--- src/rtl/sisc_mc_core.sv ---
// Multicycle SISC core: FETCH/DECODE/EXECUTE/WRITEBACK/HALTED sequencer with a
// program counter, instruction-fetch handshake, flag-conditional branching and a debug read port.
module sisc_mc_core #(
  parameter int DATA_W   = 32,
  parameter int RF_DEPTH = 16,
  parameter int ADDR_W   = 16
) (
  input  logic              clk,
  input  logic              rst_f,
  output logic              instr_req,
  output logic [ADDR_W-1:0] instr_addr,
  input  logic              instr_valid,
  input  logic [31:0]       instr_data,
  output logic [3:0]        stat,
  output logic              retire,
  output logic              halted,
  input  logic [3:0]        dbg_addr,
  output logic [DATA_W-1:0] dbg_data
);

  typedef enum logic [2:0] {FETCH, DECODE, EXECUTE, WRITEBACK, HALTED} state_t;

  localparam int MSB = DATA_W - 1;

  state_t            state;
  logic [ADDR_W-1:0] pc;
  logic [31:0]       ir;
  logic [DATA_W-1:0] a_q, b_q, res_q;
  // Sixteen slots so any 4-bit index is addressable; slots at or above RF_DEPTH are never written.
  logic [DATA_W-1:0] rf [16];

  logic [3:0] op, mm, rd, rs, rt;
  assign op = ir[31:28];
  assign mm = ir[27:24];
  assign rd = ir[23:20];
  assign rs = ir[19:16];
  assign rt = ir[15:12];

  logic signed [15:0] imm_s;
  logic [DATA_W-1:0]  imm_x;
  assign imm_s = ir[15:0];
  assign imm_x = DATA_W'(imm_s);

  function automatic logic [DATA_W-1:0] rd_reg(input logic [3:0] idx);
    return (idx != 4'd0 && 32'(idx) < RF_DEPTH) ? rf[idx] : '0;
  endfunction

  assign dbg_data   = rd_reg(dbg_addr);
  assign instr_addr = pc;

  logic              is_alu, taken, alu_c, alu_v;
  logic [DATA_W-1:0] opnd, alu_r;
  logic [DATA_W:0]   sum;

  assign is_alu = (op == 4'd1) || (op == 4'd2);
  assign taken  = (mm == 4'd0) || ((stat & mm) != 4'd0);

  // NOTE: every always_comb output gets a default first so no path can infer a latch.
  always_comb begin
    opnd  = (op == 4'd1) ? b_q : imm_x;
    sum   = '0;
    alu_r = '0;
    alu_c = 1'b0;
    alu_v = 1'b0;
    case (mm)
      4'd1: begin
        sum   = {1'b0, a_q} + {1'b0, ~opnd} + (DATA_W+1)'(1);
        alu_r = sum[MSB:0];
        alu_c = sum[DATA_W];
        alu_v = (a_q[MSB] != opnd[MSB]) && (alu_r[MSB] != a_q[MSB]);
      end
      4'd2: alu_r = a_q & opnd;
      4'd3: alu_r = a_q | opnd;
      4'd4: alu_r = a_q ^ opnd;
      4'd5: alu_r = ~a_q;
      4'd6: begin
        alu_r = {a_q[MSB-1:0], 1'b0};
        alu_c = a_q[MSB];
      end
      4'd7: begin
        alu_r = {1'b0, a_q[MSB:1]};
        alu_c = a_q[0];
      end
      default: begin
        sum   = {1'b0, a_q} + {1'b0, opnd};
        alu_r = sum[MSB:0];
        alu_c = sum[DATA_W];
        alu_v = (a_q[MSB] == opnd[MSB]) && (alu_r[MSB] != a_q[MSB]);
      end
    endcase
  end

  // NOTE: all state below is assigned with <= so every register samples pre-edge values.
  always_ff @(posedge clk or negedge rst_f) begin
    if (!rst_f) begin
      state     <= FETCH;
      pc        <= '0;
      ir        <= '0;
      a_q       <= '0;
      b_q       <= '0;
      res_q     <= '0;
      stat      <= '0;
      instr_req <= 1'b1;
      retire    <= 1'b0;
      halted    <= 1'b0;
      // NOTE: the register file is architecturally zero after reset, so it is reset like any flop.
      for (int i = 0; i < 16; i++) rf[i] <= '0;
    end else begin
      retire <= 1'b0;
      case (state)
        FETCH: if (instr_req && instr_valid) begin
          ir        <= instr_data;
          pc        <= pc + ADDR_W'(1);
          instr_req <= 1'b0;
          state     <= DECODE;
        end
        DECODE: begin
          a_q   <= rd_reg(rs);
          b_q   <= rd_reg(rt);
          state <= EXECUTE;
        end
        EXECUTE: begin
          if (is_alu) begin
            res_q <= alu_r;
            stat  <= {alu_c, alu_r[MSB], alu_v, (alu_r == '0)};
          end
          // pc already points past this instruction, so BRR is relative to the next address.
          if (op == 4'd4 && taken) pc <= ir[ADDR_W-1:0];
          if (op == 4'd5 && taken) pc <= pc + ir[ADDR_W-1:0];
          retire <= 1'b1;
          state  <= WRITEBACK;
        end
        WRITEBACK: begin
          if (is_alu && rd != 4'd0 && 32'(rd) < RF_DEPTH) rf[rd] <= res_q;
          if (op == 4'd15) begin
            halted <= 1'b1;
            state  <= HALTED;
          end else begin
            instr_req <= 1'b1;
            state     <= FETCH;
          end
        end
        HALTED:  state <= HALTED;
        default: state <= FETCH;
      endcase
    end
  end

endmodule

--- config.mk ---
export PLATFORM = ihp-sg13g2
export DESIGN_NAME = sisc_mc_core
export DESIGN_NICKNAME = d
export VERILOG_FILES = /design/src/rtl/sisc_mc_core.sv
export SDC_FILE = /design/constraint.sdc
export NUM_CORES = 2
export LEC_CHECK = 0
export BUFFER_PORTS_ARGS = -buffer_cell sg13g2_buf_4
export CORE_ASPECT_RATIO = 0.75
export CORE_UTILIZATION = 45
export CTS_CLUSTER_SIZE = 6
export DETAILED_ROUTE_END_ITERATION = 12
export GPL_TIMING_DRIVEN = 0
export MAX_ROUTING_LAYER = Metal4
export SETUP_SLACK_MARGIN = 0.3
export SKIP_LAST_GASP = 1
export SLEW_MARGIN = 40
export SYNTH_ARGS = -nofsm -noshare
export SYNTH_HDL_FRONTEND = slang
export SYNTH_SLANG_ARGS = --single-unit
--- constraint.sdc ---
create_clock -name clk -period 4.18 [get_ports clk]
set_clock_uncertainty 0.05 [all_clocks]
set_input_delay 0 -clock clk [delete_from_list [all_inputs] [get_ports clk]]
set_output_delay 0 -clock clk [all_outputs]
set_load 0.005 [all_outputs]
==> impl.org <==
** Logic synthesis
- Number of synthesis warnings :: 1
- Post-Syn Instances :: 4223
- Total nets after synthesis :: 4262
- After synthesis, the mean cell area works out to 18.7 µm².
- Library cells used by synthesis :: 36
- Top cells by count, synth :: 663 x mux2_1, 633 x dfrbpq_1, 510 x buf_1
- The mapped netlist covers 79000 µm².
- The top cell type by area accounts for 39.3% of the synthesized area.
- Sequential cells were found to cover 39.3% of the synthesized design area.
- Counting flops and latches in the post-synthesis netlist gives 633.
- The most used flip-flop cell after synthesis is dfrbpq_1.
- Synth top area cells :: dfrbpq_1 39%, mux2_1 15%, mux4_1 15%
- The synthesized design spends more area on one cell type than any other, namely dfrbpq_1.
- In the post-synthesis netlist, the cell with the most instances is mux2_1.

** Floorplan
- After floorplanning, the core was divided into 95 placement rows.
- From left edge to right edge, the die measures 519 µm.
- Number of tap cells added at floorplan :: 0
- Initial cell density of the core :: 45.5%
- Area of the die :: 206000 µm²
- From bottom edge to top edge, the die measures 398 µm.
- During I/O placement, the number of pins put on the boundary was 94.
- The total area inside the core boundary comes to 174000 µm².

** Power
- Part of the power in combinational logic :: 48.0%
- The internal portion of the total power is 0.0208 W.
- Sequential group share of total power :: 31.6%
- Part of the total power dissipated in the clock network :: 20.4%
- Summed over all cells, the static leakage comes to 5770 nW.
- Dividing total power by cell area gives a power density of 358 nW/µm².
- In this run switching power makes up 36.2% of total power.
- IR analysis of the VDD net gives a maximum drop of 14.4 mV.
- Net Sw Power :: 0.0118 W

** Drt
- The routed layout has 41125 vias.
- The detail route stage leaves a number of antenna-violating nets equal to 0.
- The first TritonRoute pass finished after 6 iterations.
- For this block, the initial DRC count from the detailed router was 4469.
- Total wire length :: 271000 µm
- DRC errors left :: 0
- Dividing the detail-routed via count by the number of cells gives 8.17.
- Dividing the detail-routed wire length by the instance count gives 53.8 µm.

** CTS
- CTS tree :: built
- Root cell of the clock tree :: buf_16
- In this run the number of H-tree levels came out at 4.
- Clock slew seen by the registers of the worst setup and hold paths :: 0.02 ns
- The clock reaches the later pin of the worst-skew pair after 0.38 ns.
- The clock passes through at most 3 buffers.
- Number of clock sinks :: 633
- Number of buffers added by the clock tree synthesis step :: 123

** Timing
- Number of setup violations in the final report :: 0
- Crit share post-route :: 98.9%
- Final min period :: 4.13 ns
- Static timing analysis puts the maximum clock frequency at 242 MHz.
- Max-slew violation count :: 0
- The number of max-fanout violations in the final report is 1.
- Unrepaired setup endpoints after global routing :: yes
- Tightest Pin Transition :: 0.782 ns
- Slew margin rel. :: 68.8%
- Post-route setup slack :: 0.0480 ns
- Number of endpoints with negative hold slack in the final report :: 0

** Setup path
- The startpoint identified for the worst register-to-register timing path is ir[31].
- For this run, the slowest stage of the critical path takes 0.38 ns.
- Arr. time, crit path :: 4.32 ns
- Type of the worst setup path :: reg2reg
- The endpoint identified for the worst register-to-register timing path is stat[0].
- The number of cells on the worst reg-to-reg path is 24.
- WP data required :: 4.37 ns
- The worst setup path is launched from a flop.
- CP endpoint kind :: flop
- The slowest stage of the critical path is the nand4_1 cell.
- R2R Setup Slk :: 0.05 ns
- Walking the worst path, the cells encountered are buf_4 > or2_1 > buf_8 > buf_8 > buf_8 > o21ai_1 > buf_2 > nand2_1 > a221oi_1 > buf_4 > nand2_1 > a221oi_1 > buf_1 > xor2_1 > a221oi_1 > buf_2 > and4_1 > nand4_1 > nor2_1 > and4_1 > nand4_1 > nor4_2 > nand4_1 > o21ai_1.
- Along the worst path, the maximum fanout reaches 8.

** Layout
- The area growth from synthesis to layout is 15.6%.
- The net count of the finished layout is 5069.
- Multi-input combinational cell area :: 42800 µm²
- The post-route netlist has 7.79% of its cells at a drive strength greater than 1.
- Filler instances :: 9241
- Layout Cell Area excl Fill :: 91300 µm²
- In the final layout, flip-flops and latches occupy 31000 µm².

** Hold path
- Worst hold path cell count :: 4
- The startpoint identified for the worst hold timing path is instr_data[24].
- Type of the tightest min-delay check :: in2reg
- Min-Delay Endpoint :: ir[24]

** Run
- Across the run, the number of max-cap violations was 0.

** GRT
- Via count of the first global-routing pass :: 39808
- The number of antenna violations at the first check in global routing came to 0.
- Global-route usage over all layers :: 22.6%
- Global-route wire length before repair :: 371000 µm
- Largest net degree at the start of global routing :: 17
- The total overflow left after global routing is 0.

** Placement
- The wire-length estimate of the detail-placed layout is 215000 µm.
- GPL Wtd Cong :: 0.709
- Area after DPL :: 83700 µm²
- Prior to clock tree synthesis, the placed netlist has a worst setup slack of -1.07 ns.
- Port buffering added 89 buffers.

** Outcome
- Outcome :: finished, violations left
- Violated checks :: fanout limit
-- how the worst max path moves through the flow --
| stage | cells past startpoint | slack, ns | startpoint | to |
|---|---|---|---|---|
| 4_1_cts | 25 | 0.30 | ir[29] | stat[0] |
| 2_1_floorplan | 23 | 1.22 | ir[28] | stat[0] |
| 3_5_place_dp | 26 | -1.07 | ir[28] | stat[0] |
| 6_report | 24 | 0.05 | ir[31] | stat[0] |
| 3_3_place_gp | 1 | -1.0 | rst_f | rf[140] |
| 5_1_grt | 25 | -0.03 | ir[28] | stat[0] |
-- kinds of logic (layout without fill, tap and decap cells) --
group,Yosys count,in the layout,synth area share (%)
AO/OA/AOI/OAI,860,860,11.4
XOR/XNOR,85,85,1.56
buffers and inverters,671,1483,6.67
flip-flops,633,633,39.3
multiplexers,969,969,30.0
other,0,1,0
AND/OR/NAND/NOR,1005,1005,11.1
-- sequential cells by signal, summed over array words and instances, names as in the netlist --
| signal | flops |
|---|---|
| b_q | 32 |
| state | 3 |
| instr_addr | 16 |
| rf | 480 |
| halted | 1 |
| ir | 32 |
| res_q | 31 |
| a_q | 32 |
| stat | 4 |
| retire | 1 |
| instr_req | 1 |
-- layout by cell type (no fill, tap or decap), types with 3 or more instances in the layout --
cell and n:
nor4_2 9, dfrbpq_1 632, nor2_2 8, a21o_1 88, a21oi_1 188, a21oi_2 17, nor3_1 128, mux4_1 306
inv_1 81, nor3_2 6, nor2b_1 86, buf_1 1020, a22oi_1 97, nand4_1 35, nor4_1 24, nand2_2 3
or2_1 38, buf_8 25, or4_1 3, nand3b_1 13, buf_16 135, dlygate4sd3_1 36, nand2b_1 27, and4_1 10
xor2_1 22, o21ai_1 342, a221oi_1 128, or3_1 12, xnor2_1 63, and2_1 59, and3_1 10, nor2_1 152
buf_4 111, nand2_1 289, nand3_1 91, mux2_1 663, buf_2 73
-- power by group through the flow --
stage / sequential (W) / clock, W / combinational, W
after CTS: 0.0103 / 0.00656 / 0.0148
after floorplan: 0.0101 / 0 / 0.00926
after global routing: 0.0104 / 0.00681 / 0.0160
after detailed placement: 0.0103 / 0 / 0.0143
final: 0.0103 / 0.00667 / 0.0157
after global placement: 0.0104 / 0 / 0.0133
-- final cells by class --
cell class | count | area share, %
sequential | 633 | 34.0
inverter | 83 | 0.503
buffer | 588 | 5.33
timing repair buffer | 682 | 6.83
multi-input combinational | 2919 | 46.9
clock buffer | 130 | 6.44
antenna | 1 | 0.00596
-- per-stage QoR --
step           std cells  hold slack (ns)  TNS (ns)  util [%]  power [W]
3_3_place_gp        4312            0.117   -298.20      46.2     0.0237
6_report            5036            0.121         0      52.6     0.0326
4_1_cts             5016           0.0715         0      52.5     0.0316
5_1_grt             5035          0.00242   -0.0283      52.6     0.0332
3_5_place_dp        4785            0.123     -2.52      48.2     0.0246
2_1_floorplan       4223           0.0456         0         -     0.0194
-- what timing repair did --
item | in CTS | in global routing
setup buffers | 66 | 18
setup endpoints to repair | 17 | 2
hold buffers | 35 | 1
gates cloned | 0 | 0
pin swaps | 46 | 33
endpoints found under the hold margin | 33 | 1
gates resized for setup | 77 | 13
-- layer usage --
layer | vias to the layer above | share of wire [%] | track usage, % | wire [µm]
Metal1 | 17974 | - | - | -
Metal2 | 20324 | 38 | 32.1 | 103000
Metal3 | 2827 | 55 | 32.7 | 149000
Metal4 | 0 | 7.1 | 0.331 | 19200
Metal5 | - | 0 | - | 0
-- worst max-delay path, delay by kind of cell (launching register included) --
family / cells / cell delay [ns]
buf+inv: 8 / 0.95
xor+xnor: 1 / 0.12
flops: 1 / 0.16
compound gates: 5 / 0.75
simple gates: 10 / 1.94
Power figures use the tool's default switching activity.
